==> src/rtl/uart_cmd_pkg.sv <==
// Shared types and constants for the UART ROM command stage.
package uart_cmd_pkg;

    // Parser / reply sequencer states
    typedef enum logic [2:0] {
        IDLE    = 3'd0,
        ADDR    = 3'd1,
        WAIT_CR = 3'd2,
        ROM     = 3'd3,
        ERR     = 3'd4,
        TX      = 3'd5
    } state_e;

    localparam logic [7:0] ASCII_CR   = 8'h0D;
    localparam logic [7:0] ASCII_LF   = 8'h0A;
    localparam logic [7:0] ASCII_QM   = 8'h3F;
    localparam logic [7:0] ASCII_R_UP = 8'h52;
    localparam logic [7:0] ASCII_R_LO = 8'h72;
    localparam logic [7:0] ASCII_1    = 8'h31;
    localparam logic [7:0] ASCII_2    = 8'h32;
    localparam logic [7:0] ASCII_3    = 8'h33;
    localparam logic [7:0] ASCII_4    = 8'h34;

    // Cycles between transmitter kicks: whole-cycle bit period times frame length
    function automatic int unsigned tx_gap(input int unsigned clock_freq_hz,
                                           input int unsigned baud_rate,
                                           input int unsigned bit_width);
        return (clock_freq_hz / baud_rate) * bit_width;
    endfunction

endpackage

==> src/rtl/hex_ascii_codec.sv <==
// Combinational hex <-> ASCII conversion (uppercase on encode, either case on decode).
module hex_ascii_codec (
    input  logic [3:0] nibble_i,
    output logic [7:0] ascii_o,
    input  logic [7:0] ascii_i,
    output logic [3:0] nibble_o,
    output logic       is_hex_o
);

    // Nibble to uppercase ASCII hex digit
    always_comb begin
        if (nibble_i < 4'd10) begin
            ascii_o = 8'h30 + {4'h0, nibble_i};
        end else begin
            ascii_o = 8'h37 + {4'h0, nibble_i};
        end
    end

    // ASCII hex digit to nibble; is_hex_o flags a legal digit
    always_comb begin
        nibble_o = 4'h0;
        is_hex_o = 1'b0;
        if (ascii_i >= 8'h30 && ascii_i <= 8'h39) begin
            nibble_o = ascii_i[3:0];
            is_hex_o = 1'b1;
        end else if ((ascii_i >= 8'h41 && ascii_i <= 8'h46) ||
                     (ascii_i >= 8'h61 && ascii_i <= 8'h66)) begin
            nibble_o = ascii_i[3:0] + 4'd9;
            is_hex_o = 1'b1;
        end
    end

endmodule

==> src/rtl/uart_rom_cmd.sv <==
// UART command stage: parses "R<3 hex>CR", reads the ROM and replies in ASCII
// hex; '1'..'4' toggle the LEDs. Replies are paced at a fixed gap because the
// transmitter has no ready handshake.
module uart_rom_cmd
    import uart_cmd_pkg::*;
#(
    parameter int unsigned BIT_WIDTH     = 11,
    parameter int unsigned BAUD_RATE     = 230400,
    parameter int unsigned CLOCK_FREQ_HZ = 100000000,
    parameter int unsigned ADDR_W        = 12,
    parameter int unsigned DATA_W        = 16
) (
    input  logic              clk,
    input  logic              rst_n,
    input  logic              rx_valid,
    input  logic [7:0]        rx_data,
    output logic              tx_send,
    output logic [7:0]        tx_data,
    output logic [ADDR_W-1:0] rom_addr,
    input  logic [DATA_W-1:0] rom_dout,
    output logic [3:0]        led,
    output logic              busy,
    output logic [2:0]        state_dbg_o
);

    // Handshake: rx_valid is a one-cycle strobe with rx_data valid in that
    // cycle and no back-pressure; tx_send is a one-cycle strobe with tx_data
    // held until the next strobe, spaced TX_GAP cycles since the UART has no ready.

    localparam int unsigned TX_GAP = tx_gap(CLOCK_FREQ_HZ, BAUD_RATE, BIT_WIDTH);
    localparam int unsigned GAP_W  = $clog2(TX_GAP + 1);

    state_e            state_q, state_d;
    logic [1:0]        cnt_q;
    logic [ADDR_W-1:0] rom_addr_q;
    logic [3:0]        led_q;
    logic [DATA_W-1:0] data_q;
    logic              err_q;
    logic [2:0]        idx_q;
    logic [2:0]        len_q;
    logic [GAP_W-1:0]  gap_q;
    logic              tx_send_q;
    logic [7:0]        tx_data_q;

    logic [3:0]        tx_nib;
    logic [7:0]        tx_hex;
    logic [3:0]        rx_nib;
    logic              rx_is_hex;
    logic [7:0]        cur_byte;
    logic              gap_zero;
    logic              reply_done;

    hex_ascii_codec u_codec (
        .nibble_i (tx_nib),
        .ascii_o  (tx_hex),
        .ascii_i  (rx_data),
        .nibble_o (rx_nib),
        .is_hex_o (rx_is_hex)
    );

    assign gap_zero   = (gap_q == '0);
    assign reply_done = (idx_q == len_q);

    // Select the reply byte at the current index (data nibbles MS first, then CR LF)
    always_comb begin
        tx_nib   = 4'h0;
        cur_byte = ASCII_LF;
        case (idx_q)
            3'd0: tx_nib = data_q[15:12];
            3'd1: tx_nib = data_q[11:8];
            3'd2: tx_nib = data_q[7:4];
            3'd3: tx_nib = data_q[3:0];
            default: tx_nib = 4'h0;
        endcase
        if (err_q) begin
            case (idx_q)
                3'd0:    cur_byte = ASCII_QM;
                3'd1:    cur_byte = ASCII_CR;
                default: cur_byte = ASCII_LF;
            endcase
        end else begin
            if (idx_q < 3'd4) begin
                cur_byte = tx_hex;
            end else if (idx_q == 3'd4) begin
                cur_byte = ASCII_CR;
            end else begin
                cur_byte = ASCII_LF;
            end
        end
    end

    // State register
    always_ff @(posedge clk or negedge rst_n) begin
        if (!rst_n) begin
            state_q <= IDLE;
        end else begin
            state_q <= state_d;
        end
    end

    // Next-state logic: parse in IDLE/ADDR/WAIT_CR, sequence the reply in TX
    always_comb begin
        state_d = state_q;
        case (state_q)
            IDLE: begin
                if (rx_valid && (rx_data == ASCII_R_UP || rx_data == ASCII_R_LO)) begin
                    state_d = ADDR;
                end
            end
            ADDR: begin
                if (rx_valid) begin
                    if (!rx_is_hex) begin
                        state_d = ERR;
                    end else if (cnt_q == 2'd2) begin
                        state_d = WAIT_CR;
                    end
                end
            end
            WAIT_CR: begin
                if (rx_valid) begin
                    state_d = (rx_data == ASCII_CR) ? ROM : ERR;
                end
            end
            ROM:     state_d = TX;
            ERR:     state_d = TX;
            TX: begin
                if (gap_zero && reply_done) begin
                    state_d = IDLE;
                end
            end
            default: state_d = IDLE;
        endcase
    end

    // Outputs derived from state
    always_comb begin
        busy        = (state_q == TX);
        state_dbg_o = state_q;
    end

    // Datapath: LEDs, address shift, reply load and paced transmit
    always_ff @(posedge clk or negedge rst_n) begin
        if (!rst_n) begin
            cnt_q      <= 2'd0;
            rom_addr_q <= '0;
            led_q      <= 4'h0;
            data_q     <= '0;
            err_q      <= 1'b0;
            idx_q      <= 3'd0;
            len_q      <= 3'd0;
            gap_q      <= '0;
            tx_send_q  <= 1'b0;
            tx_data_q  <= 8'h00;
        end else begin
            tx_send_q <= 1'b0;
            case (state_q)
                IDLE: begin
                    if (rx_valid) begin
                        case (rx_data)
                            ASCII_1:    led_q[0] <= ~led_q[0];
                            ASCII_2:    led_q[1] <= ~led_q[1];
                            ASCII_3:    led_q[2] <= ~led_q[2];
                            ASCII_4:    led_q[3] <= ~led_q[3];
                            ASCII_R_UP,
                            ASCII_R_LO: cnt_q    <= 2'd0;
                            default:    ;
                        endcase
                    end
                end
                ADDR: begin
                    if (rx_valid && rx_is_hex) begin
                        rom_addr_q <= {rom_addr_q[ADDR_W-5:0], rx_nib};
                        cnt_q      <= cnt_q + 2'd1;
                    end
                end
                ROM: begin
                    data_q <= rom_dout;
                    err_q  <= 1'b0;
                    len_q  <= 3'd6;
                    idx_q  <= 3'd0;
                    gap_q  <= '0;
                end
                ERR: begin
                    err_q <= 1'b1;
                    len_q <= 3'd3;
                    idx_q <= 3'd0;
                    gap_q <= '0;
                end
                TX: begin
                    if (gap_zero) begin
                        if (!reply_done) begin
                            tx_send_q <= 1'b1;
                            tx_data_q <= cur_byte;
                            idx_q     <= idx_q + 3'd1;
                            gap_q     <= GAP_W'(TX_GAP - 1);
                        end
                    end else begin
                        gap_q <= gap_q - 1'b1;
                    end
                end
                default: ;
            endcase
        end
    end

    assign tx_send  = tx_send_q;
    assign tx_data  = tx_data_q;
    assign rom_addr = rom_addr_q;
    assign led      = led_q;

endmodule

==> config.mk <==
export PLATFORM = asap7
export DESIGN_NAME = uart_rom_cmd
export DESIGN_NICKNAME = d
export VERILOG_FILES = /design/src/rtl/uart_cmd_pkg.sv /design/src/rtl/hex_ascii_codec.sv /design/src/rtl/uart_rom_cmd.sv
export SDC_FILE = /design/constraint.sdc
export NUM_CORES = 1
export LEC_CHECK = 0
export BUFFER_PORTS_ARGS = -buffer_cell BUFx2_ASAP7_75t_R
export CAP_MARGIN = 20
export CORE_MARGIN = 1.2
export CORE_UTILIZATION = 40
export CORNER = TC
export CTS_CLUSTER_SIZE = 14
export DETAILED_ROUTE_END_ITERATION = 8
export PLACE_DENSITY_LB_ADDON = 0.1
export SLEW_MARGIN = 20
export SYNTH_ARGS = -nofsm -noshare
export SYNTH_HDL_FRONTEND = slang
export SYNTH_SLANG_ARGS = --single-unit
==> constraint.sdc <==
# times in ps, capacitances in fF
create_clock -name clk -period 390 [get_ports clk]
set_input_delay 19.5 -clock clk [delete_from_list [all_inputs] [get_ports clk]]
set_output_delay 19.5 -clock clk [all_outputs]
set_load 2 [all_outputs]
Word level (Yosys, flattened, before mapping)

Index checks and enable logic that the tools add are counted.

Add/subtract/negate cells: 6
Order comparisons: 8
Equality and inequality tests: 29
Mux-type cells: 33
Bitwise gates (word level): 5
Reduce and logical (&&, ||, !) cells: 26

Operators by type and width:

| operator                | number |
|---|---|
| $eq A8 B6 Y1 const B    | 4 |
| $mux W3                 | 10 |
| $mux W13                | 2 |
| $pmux W13 S2            | 1 |
| $mux W8                 | 3 |
| $reduce_and A3 Y1       | 6 |
| $eq A8 B7 Y1 const B    | 2 |
| $ge A8 B7 Y1 const B    | 2 |
| $le A8 B7 Y1 const B    | 2 |
| $pmux W4 S4             | 1 |
| $pmux W3 S5             | 1 |
| $add A6 B4 Y7 const A   | 2 |
| $logic_not A13 Y1       | 1 |
| $sub A13 B1 Y13 const B | 1 |
| $eq A3 B2 Y1 const B    | 4 |
| $ne A2 B2 Y1 const B    | 6 |
| $pmux W3 S2             | 2 |
| $pmux W6 S2             | 1 |
| $eq A3 B3 Y1 const B    | 3 |
| $eq A8 B4 Y1 const B    | 1 |
| $ge A8 B6 Y1 const B    | 1 |
| $le A8 B6 Y1 const B    | 1 |
| $mux W4                 | 2 |
| $eq A3 B1 Y1 const B    | 2 |
| 22 further kinds        | 46 |

Bits in registers: 66
Bits of input ports: 27
Output and inout bits: 29
Logic and storage cells: 121

Depth between registers and ports, before layout

Gate-level depths: netlist (run 1).

Depth in word-level cells: 8
Mapped depth: 8

By module

Synthesis (run 1) repeated with hierarchy kept, for this count alone.

Cells, all modules: 411
Area total of the unflattened synthesis: 56.191 um^2

Modules (own cells, without submodules):

| module          | times used | cells each | area an instance (um^2) | sequential area each (um^2) |
|---|---|---|---|---|
| uart_rom_cmd    | 1          | 372        | 52.765                  | 24.640 |
| hex_ascii_codec | 1          | 39         | 3.426                   | 0.000 |

Worst setup path after synthesis (run 1)

OpenSTA, ideal clock, no wires.

Path kind: register to register
Start point: reg gap_q[3]
End point: reg gap_q[1]
Library setup time: 26.9 ps
Data arrival time: 295.5 ps
Data required time: 363.1 ps
Setup slack: 67.6 ps
Cell stages (with the launch flop): 9
Path buffers: 2
Path through: DFFASRHQNx1 > AND5x2 > AND4x1 > BUFx2 > AO31x2 > NAND2x1 > BUFx3 > OA21x2 > OAI22x1

Word-level cells in the longest chain between the ends: 3

RTL lines:

| what                                              | RTL line            | RTL |
|---|---|---|
| start, declared                                   | uart_rom_cmd.sv:41  | `logic [GAP_W-1:0] gap_q;` |
| start signal, assigned                            | uart_rom_cmd.sv:195 | `gap_q <= GAP_W'(TX_GAP - 1);` |
| start signal, assigned                            | uart_rom_cmd.sv:198 | `gap_q <= gap_q - 1'b1;` |
| $logic_not A13 Y1 *                               | uart_rom_cmd.sv:61  | `assign gap_zero = (gap_q == '0);` |
| $mux W13 or $ne A3 B3 Y1 (tied branches)          | n/a                 |  |
| $pmux W13 S2 or $reduce_and A2 Y1 (tied branches) | n/a                 |  |

Mark *: on every way between the ends. The rest lies on a longest branch, timed or not.
A chain may end at the register's enable or synchronous reset.

Worst setup path in the final report (run 1)

Start point: reg idx_q[0]
End point: reg gap_q[2]

Word-level cells in the longest chain between the ends: 3

RTL lines:

| what                               | RTL line            | RTL |
|---|---|---|
| start, declared                    | uart_rom_cmd.sv:39  | `logic [2:0] idx_q;` |
| start signal, assigned             | uart_rom_cmd.sv:194 | `idx_q <= idx_q + 3'd1;` |
| $eq A3 B3 Y1                       | uart_rom_cmd.sv:62  | `assign reply_done = (idx_q == len_q);` |
| $ne A3 B3 Y1 (no source line)      | n/a                 |  |
| $reduce_and A2 Y1 (no source line) | n/a                 |  |

Every way passes these cells.

==> results.yml, run 1 <==
run_status:
  status: "complete, no violations"
power_and_ir_drop:
  cellPowerDensity_nw_per_um2: 5052
  ir_drop_v: 0.001436
  power_mw: 0.3368
  cellLeakagePower_nw: 52.08
timing:
  final-setup-viol-count: 0
  fin_hold_ws_ps: 3.256
  hold_viol: 0
  period_needed_ps: 336.0
  finalCritPeriodShare_pct: 86.14
  clock_skew_ps: 3.884
  tightest_slew_ps: 168.7
  fmax_mhz: 2977
  rsz0062_at_grt: "no"
  tns_ps: 0
  slew_headroom_pct: 47.29
  maxSlewViolCount: 0
final_layout:
  layout-area-overhead-vs-synth_pct: 23.30
  nets: 559
  finalNonFillerCells: 621
  drive_gt1_share_pct: 35.38
  diodes: 0
  fin_util_pct: 50.88
drt:
  wl_per_cell_um: 1.662
  drtIter0Drc: 95
  final_antenna_net_count: 0
  totalWireLength_um: 1032
  drtPass1Iterations: 3
  vias: 3885
  drc: 0
  routed_via_density: 6.256
placement:
  place_inst: 569
  dp_hpwl_um: 775
  gp_congestion: 0.5420
  io_buffers: 54
setup_path:
  end_kind: "flop"
  critical_path_class: "flop to flop"
  crit_path_top_delay_cell: "DFFASRHQNx1"
  slowest_delay_ps: 98
  r2r_cells: 7
  r2r_start: "idx_q[0]"
  startpoint: "idx_q[0]"
  start_kind: "flop"
  required_ps: 446
  r2r_slack_ps: 54
  cp_max_fo: 11
  arrival_ps: 392
  reg2reg_to: "gap_q[2]"
  crit_chain: "XOR2x2 > NOR3x1 > AO31x2 > NAND2x1 > BUFx3 > OAI21x1 > AO32x1"
floorplanning:
  rows: 42
  die_h_um: 14.03
  io_pins: 56
  start_util_pct: 41.27
  coreArea_um2: 131.0
  die_area_um2: 196.8
  dieWidth_um: 14.03
clock_network:
  cts_max_level: 3
  cts_setup_buffers: 0
  cts_tree: "built"
  clock_latency_ps: 63
  cts_buffer_depth: 2
  cts.sinks: 63
  cts-root-buf: "BUFx4"
  clkTransAtPathRegs_ps: 22
  cts_buffers: 9
hold_path:
  min_to: "rom_addr[1]"
  hp-class: "primary input to flop"
  holdPathStages: 3
  min_from: "rx_valid"
global_route:
  grt_overflow: 0
  grt_pass1_vias: 3775
  gr-usage-all-layers_pct: 6.740
  grt_pass1_wl_um: 1716
  grt_max_degree: 49
synth:
  ys_seq_area_share_pct: 44.16
  synth_cell_types: 39
  yosysWarnings: 1
  syn-cell-area_um2: 54.08
  ys_seq_elements: 63
  post_synth.cell_area_avg_um2: 0.1416
  synthesis.instances: 382
job:
  cap_violations: 0
==> how the worst max path moves through the flow <==
stage | to | slack, ps | depth (start not counted)
after floorplan | gap_q[1] | 68 | 8
after global placement | gap_q[1] | 59 | 7
after detailed placement | gap_q[1] | 54 | 7
after CTS | gap_q[2] | 53 | 7
after global routing | gap_q[2] | 41 | 7
final | gap_q[2] | 54 | 7
==> synth_stat cells <==
cell | n | area share (%)
DFFASRHQNx1 | 63 | 44
INVx1 | 51 | 4.1
AO21x1 | 37 | 6.0
NAND2x1 | 29 | 4.7
NOR2x1 | 25 | 4.0
OA21x2 | 20 | 3.8
BUFx2 | 19 | 2.6
AND2x2 | 16 | 2.6
AND3x1 | 15 | 2.4
OA211x2 | 10 | 2.2
OR3x1 | 10 | 1.6
AOI21x1 | 9 | 1.9
OAI21x1 | 7 | 1.5
OAI22x1 | 7 | 1.9
OR4x1 | 7 | 1.3
AND4x1 | 6 | 1.1
OA22x2 | 5 | 1.3
XNOR2x2 | 5 | 1.5
XOR2x2 | 5 | 1.5
AO32x1 | 4 | 0.86
OR2x2 | 4 | 0.65
AO22x1 | 3 | 0.73
AOI221x1 | 3 | 1.1
AND5x2 | 2 | 1.1
AO211x2 | 2 | 0.86
AO31x2 | 2 | 0.86
INVx2 | 2 | 0.22
NOR3x1 | 2 | 0.59
OR5x1 | 2 | 0.43
AND2x4 | 1 | 0.27
AND5x1 | 1 | 0.22
AOI211x1 | 1 | 0.32
BUFx3 | 1 | 0.16
BUFx6f | 1 | 0.27
NAND3x1 | 1 | 0.30
OA31x2 | 1 | 0.40
OR5x2 | 1 | 0.24
TIEHIx1 | 1 | 0.081
TIELOx1 | 1 | 0.081
==> critical path: cells and delay by family (launching register included) <==
kind                      cells  cell delay (ps)
xor gates and xnor gates      1               54
DFF                           1               98
AOI/OAI and AO/OA             3               75
and+or+nand+nor               2               62
buffers and inverters         1               38
==> logic make-up after synthesis <==
logic type,synth area share (%)
AND/OR/NAND/NOR,21.60
AO/OA/AOI/OAI,23.78
buffers and inverters,7.334
flip-flops,44.16
XOR/XNOR,2.966
other,0.1618
==> routing by layer <==
metal | global-route usage [%] | routed length (um) | vias to the layer above
M1 | - | - | 1537
M2 | 14.31 | 404 | 2158
M3 | 13.19 | 501 | 150
M4 | 2.632 | 83 | 40
M5 | 2.983 | 41 | 0
M6 | 0 | 0 | 0
M7 | 0 | 0 | -
==> per-stage QoR <==
| step | instance area [um2] | setup slack, ps |
|---|---|---|
| after floorplan | 56.79 | 67.57 |
| after global placement | 62.26 | 59.20 |
| after detailed placement | 62.26 | 53.58 |
| after CTS | 66.60 | 53.47 |
| after global routing | 66.67 | 41.08 |
| final | 66.67 | 54.05 |
==> sequential cells by signal (all words and copies together), names as in the netlist <==
signal,cells
cnt_q,2
data_q,16
gap_q,13
idx_q,3
led,4
len_q,3
rom_addr,12
state_dbg_o,3
tx_data,6
tx_send,1
==> report_power, final <==
part / switching [mW] / total [mW] / internal [mW]
clock: 0.0726 / 0.146 / 0.0735
combinational: 0.0226 / 0.0430 / 0.0203
sequential: 0.00383 / 0.148 / 0.144
total: 0.0991 / 0.337 / 0.238
==> layout by cell type, fill, tap and decap left out, types with 6 or more instances in the layout <==
cell type and instances:
BUFx4 9, AND3x1 15, TIEHIx1 63, AND2x2 16
BUFx3 8, OA21x2 20, OAI22x1 7, OR3x1 10
AOI21x1 9, NOR2x1 25, OR4x1 7, OAI21x1 7
INVx1 51, NAND2x1 29, DFFASRHQNx1 63, AND4x1 6
AO21x1 37, BUFx2 90, OA211x2 10
==> cell type report <==
type                       count  area [um2]
fill                         731       64.37
multi-input combinational    243       26.14
sequential                    63       23.88
timing repair buffer          98       7.261
tie                           64       2.799
tap                           84       2.449
inverter                      53       2.347
clock buffer                  12       1.473
clock inverter                 4      0.3208
==> what timing repair did <==
item	CTS	global route
hold endpoints to repair	31	1
hold buffers	35	1
resized for setup	0	0
setup endpoints to repair	0	0
(Power assumes the default switching activity.)
==> inputs of run 2 (changes only) <==
==> constraint.sdc (replaced) <==
# times in ps, capacitances in fF
create_clock -name clk -period 390 [get_ports clk]
set_input_delay 78 -clock clk [delete_from_list [all_inputs] [get_ports clk]]
set_output_delay 78 -clock clk [all_outputs]
set_load 2 [all_outputs]
==> run 2 against run 1 <==
  * Sequential share of layout area rose by 1.4 points
  * Count of clock-buffer cells in the layout grew 1
  * Design area fell by 3.8%
  * First-iteration DRC count down 20%
  * Die area unchanged
  * Global-route usage down 0.19 points
  * Critical path type is now flop to output port
==> results.yml, run 2 (same netlist as run 1, synthesis figures left out) <==
drt:
  drtPass1Iterations: 4
  wl_m4_um: 64
  m3WireLength_um: 493
  drc: 0
  totalWireLength_um: 1014
  wl_per_cell_um: 1.733
  top_layer_used: "M5"
  final_antenna_net_count: 0
  m2_length_um: 422
  vias: 3780
  drtIter0Drc: 76
  routed_via_density: 6.462
floorplanning:
  io_pins: 56
  start_util_pct: 41.27
  die_area_um2: 196.8
  dieWidth_um: 14.03
  coreArea_um2: 131.0
  rows: 42
  die_h_um: 14.03
placement:
  io_buffers: 54
  place_ws_ps: 33.96
  gp_congestion: 0.5397
  placed_area_um2: 62.31
  dp_hpwl_um: 763.9
clock_network:
  cts_buffer_depth: 2
  cts.sinks: 63
  clkTransAtPathRegs_ps: 23
  cts_tree: "built"
  postCtsResizedCells: 0
  cts_setup_buffers: 0
  cts_max_level: 3
  clock_latency_ps: 63
  cts_buffers: 9
  cts-root-buf: "BUFx4"
  cts_hold_buf: 0
final_layout:
  regMostFlops: "data_q"
  nets: 523
  fin_util_pct: 48.97
  layout-area-overhead-vs-synth_pct: 18.66
  design_area_um2: 64.17
  drive_gt1_share_pct: 30.74
  diodes: 0
  layout_common_cells: "DFFASRHQNx1, TIEHIx1, BUFx2"
  nFillCells: 716
  largest_reg_flops: 16
timing:
  slew_headroom_pct: 55.57
  fmax_mhz: 2805
  hold_viol: 0
  clock_skew_ps: 4.315
  finalCritPeriodShare_pct: 91.42
  final-setup-viol-count: 0
  maxSlewViolCount: 0
  rsz0062_at_grt: "no"
  period_needed_ps: 356.5
  setup_slack_ps: 33.47
  tightest_slew_ps: 142.2
  tns_ps: 0
power_and_ir_drop:
  power.share.combinational_pct: 11.1
  cellPowerDensity_nw_per_um2: 5240
  power.switching_mw: 0.09876
  ir_drop_v: 0.001668
  seq_power_share_pct: 43.9
  p_int_mw: 0.2375
  cellLeakagePower_nw: 49.83
  p_clk_share_pct: 45.0
  swShare_pct: 29.37
global_route:
  grt_overflow: 0
  grt_pass1_wl_um: 1668
  gr-usage-all-layers_pct: 6.545
  grt_max_degree: 36
  grt_pass1_vias: 3533
job:
  cap_violations: 0
setup_path:
  reg2reg_to: "gap_q[2]"
  cp_max_fo: 9
  critical_path_class: "flop to output port"
  r2r_cells: 7
  end_kind: "output port"
  r2r_start: "idx_q[1]"
  required_ps: 312
  r2r_slack_ps: 52
  arrival_ps: 279
  start_kind: "flop"
run_status:
  status: "complete, no violations"
hold_path:
  hp-class: "primary input to async pin"
==> run 2: worst max-delay path, cell delays in order, from the launching register on <==
cell and delay [ps]:
DFFASRHQNx1 91, OR3x1 61, INVx2 32, BUFx2 29
==> run 2: cell type report <==
| class | count | area [um2] | area share [%] |
|---|---|---|---|
| clock buffer | 13 | 1.575 | 2.454 |
| clock inverter | 3 | 0.2770 | 0.4317 |
| inverter | 53 | 2.347 | 3.658 |
| multi-input combinational | 243 | 26.14 | 40.74 |
| sequential | 63 | 23.88 | 37.22 |
| tap | 84 | 2.449 | 3.817 |
| tie | 64 | 2.799 | 4.363 |
| timing repair buffer | 62 | 4.695 | 7.317 |
==> run 2: how the worst max path moves through the flow <==
stage          cells after the start            from        endpoint  slack, ps
2_1_floorplan                      7      rx_data[2]    rom_addr[10]         60
3_3_place_gp                       7      rx_data[2]  state_dbg_o[0]         41
3_5_place_dp                       7      rx_data[2]  state_dbg_o[0]         34
4_1_cts                            3  state_dbg_o[2]            busy         30
5_1_grt                            3  state_dbg_o[2]            busy         19
6_report                           3  state_dbg_o[2]            busy         33
==> run 2: per-layer routing <==
metal	GRT usage, %	vias up
M7	0	-
M6	0	0
M5	2.476	0
M4	2.693	41
M3	12.70	113
M2	14.27	2161
M1	-	1465
==> run 2: power by group through the flow <==
| stage | clock network (mW) | logic (mW) | registers [mW] |
|---|---|---|---|
| global placement | 0 | 0.0372 | 0.152 |
| floorplan | 0 | 0.0246 | 0.151 |
| CTS | 0.154 | 0.0375 | 0.148 |
| global route | 0.162 | 0.0398 | 0.148 |
| detailed placement | 0 | 0.0374 | 0.152 |
| finish | 0.151 | 0.0372 | 0.148 |
==> run 2: stage by stage <==
stage	power, mW	hold WS [ps]	instances
CTS	0.3394	30.00	585
global route	0.3496	26.57	585
global placement	0.1890	57.44	569
floorplan	0.1759	55.08	444
finish	0.3363	29.07	585
detailed placement	0.1892	58.36	569
==> inputs of run 3 (changes only) <==
Settings changed: CORE_MARGIN 1.2 to 1, SLEW_MARGIN 20 to 0.
==> run 3 against run 2 <==
  * Critical endpoint unchanged
  * Count of clock-buffer cells in the layout is 1 higher
  * Routed wire length down 0.20%
  * First-iteration DRC count decreased by 36%
  * Clock power fell by 6%
==> results.yml, run 3 (same netlist as run 1, synthesis figures left out) <==
run_status:
  status: "complete, no violations"
placement:
  io_buffers: 54
  gp_congestion: 0.5130
  dp_hpwl_um: 732.6
  placed_area_um2: 62.31
setup_path:
  startpoint: "state_dbg_o[2]"
  arrival_ps: 277
  r2r_start: "idx_q[1]"
  critical_path_class: "flop to output port"
  end_kind: "output port"
  required_ps: 312
  cp_max_fo: 9
  start_kind: "flop"
power_and_ir_drop:
  ir_drop_v: 0.001570
  cellPowerDensity_nw_per_um2: 5105
  cellLeakagePower_nw: 49.55
final_layout:
  largest_reg_flops: 16
  design_area_um2: 64.01
  regMostFlops: "data_q"
  fin_util_pct: 48.84
  layout_common_cells: "DFFASRHQNx1, TIEHIx1, BUFx2"
  drive_gt1_share_pct: 30.74
  nFillCells: 733
  diodes: 0
  nets: 523
  layout-area-overhead-vs-synth_pct: 18.36
floorplanning:
  start_util_pct: 41.27
  dieWidth_um: 13.63
  die_area_um2: 185.7
  rows: 42
  die_h_um: 13.63
  io_pins: 56
  coreArea_um2: 131.0
clock_network:
  cts-root-buf: "BUFx4"
  cts_tree: "built"
  cts_setup_buffers: 0
  clkTransAtPathRegs_ps: 21
  cts_max_level: 3
  postCtsResizedCells: 0
  cts_buffer_depth: 2
  cts_buffers: 9
  cts.sinks: 63
  cts_hold_buf: 0
  clock_latency_ps: 63
drt:
  routed_via_density: 6.429
  totalWireLength_um: 1012
  final_antenna_net_count: 0
  vias: 3761
  wl_per_cell_um: 1.730
  drtPass1Iterations: 4
  drc: 0
  drtIter0Drc: 49
timing:
  clock_skew_ps: 4.505
  finalCritPeriodShare_pct: 91.00
  maxSlewViolCount: 0
  fmax_mhz: 2818
  tns_ps: 0
  slew_headroom_pct: 47.89
  hold_viol: 0
  period_needed_ps: 354.9
  final-setup-viol-count: 0
  rsz0062_at_grt: "no"
  tightest_slew_ps: 166.8
global_route:
  grt_max_degree: 64
  grt_overflow: 0
  grt_pass1_wl_um: 1675
  grt_pass1_vias: 3582
  gr-usage-all-layers_pct: 7.139
hold_path:
  hp-class: "primary input to async pin"
job:
  cap_violations: 0
-- run 3: cell types whose count changed in the layout (fill, tap and decap cells not counted), sizes merged --
cell and delta:
INV -1, BUF +1
-- run 3: area by class of cell --
class	instances	area [um2]	share of cell area, %
Clock buffer	14	1.545	2.415
Clock inverter	2	0.1458	0.2278
Inverter	53	2.347	3.667
Multi-Input combinational cell	243	26.14	40.84
Sequential cell	63	23.88	37.31
Tap cell	84	2.449	3.827
Tie cell	64	2.799	4.374
Timing Repair Buffer	62	4.695	7.335
-- run 3: metal layers --
metal | share of wire, % | wire, um | track usage, %
M2 | 41 | 414 | 16.07
M3 | 47 | 480 | 13.58
M4 | 7.8 | 79 | 2.799
M5 | 3.7 | 37 | 2.719
M6 | 0 | 0 | 0
M7 | 0 | 0 | 0
-- run 3: final timing paths --
path	end	slack, ps	cells past startpoint
min	data_q[8]	24	2
min reg2reg	tx_data[1]	56	1
min in group clk	data_q[5]	34	2
max in group asynchronous	rom_addr[10]	306	2
max	busy	35	3
max reg2reg	gap_q[2]	51	7
-- run 3: metrics by stage --
step / power, mW / instances / setup slack, ps / hold WS [ps]
2_1_floorplan: 0.1759 / 444 / 60.36 / 55.08
4_1_cts: 0.3290 / 585 / 33.38 / 31.51
6_report: 0.3268 / 585 / 35.08 / 24.31
3_5_place_dp: 0.1892 / 569 / 33.05 / 57.01
3_3_place_gp: 0.1889 / 569 / 39.58 / 57.44
5_1_grt: 0.3383 / 585 / 22.20 / 23.57
-- run 3: power breakdown --
group	internal, mW	leakage, nW	switching, mW
Clock	0.0722	2.05	0.0696
Sequential	0.144	11.0	0.00371
Combinational	0.0159	36.5	0.0213
-- run 3: critical path, cell delays in order, from the launching register on --
cell         delay, ps
DFFASRHQNx1         91
OR3x1               62
INVx2               31
BUFx2               29
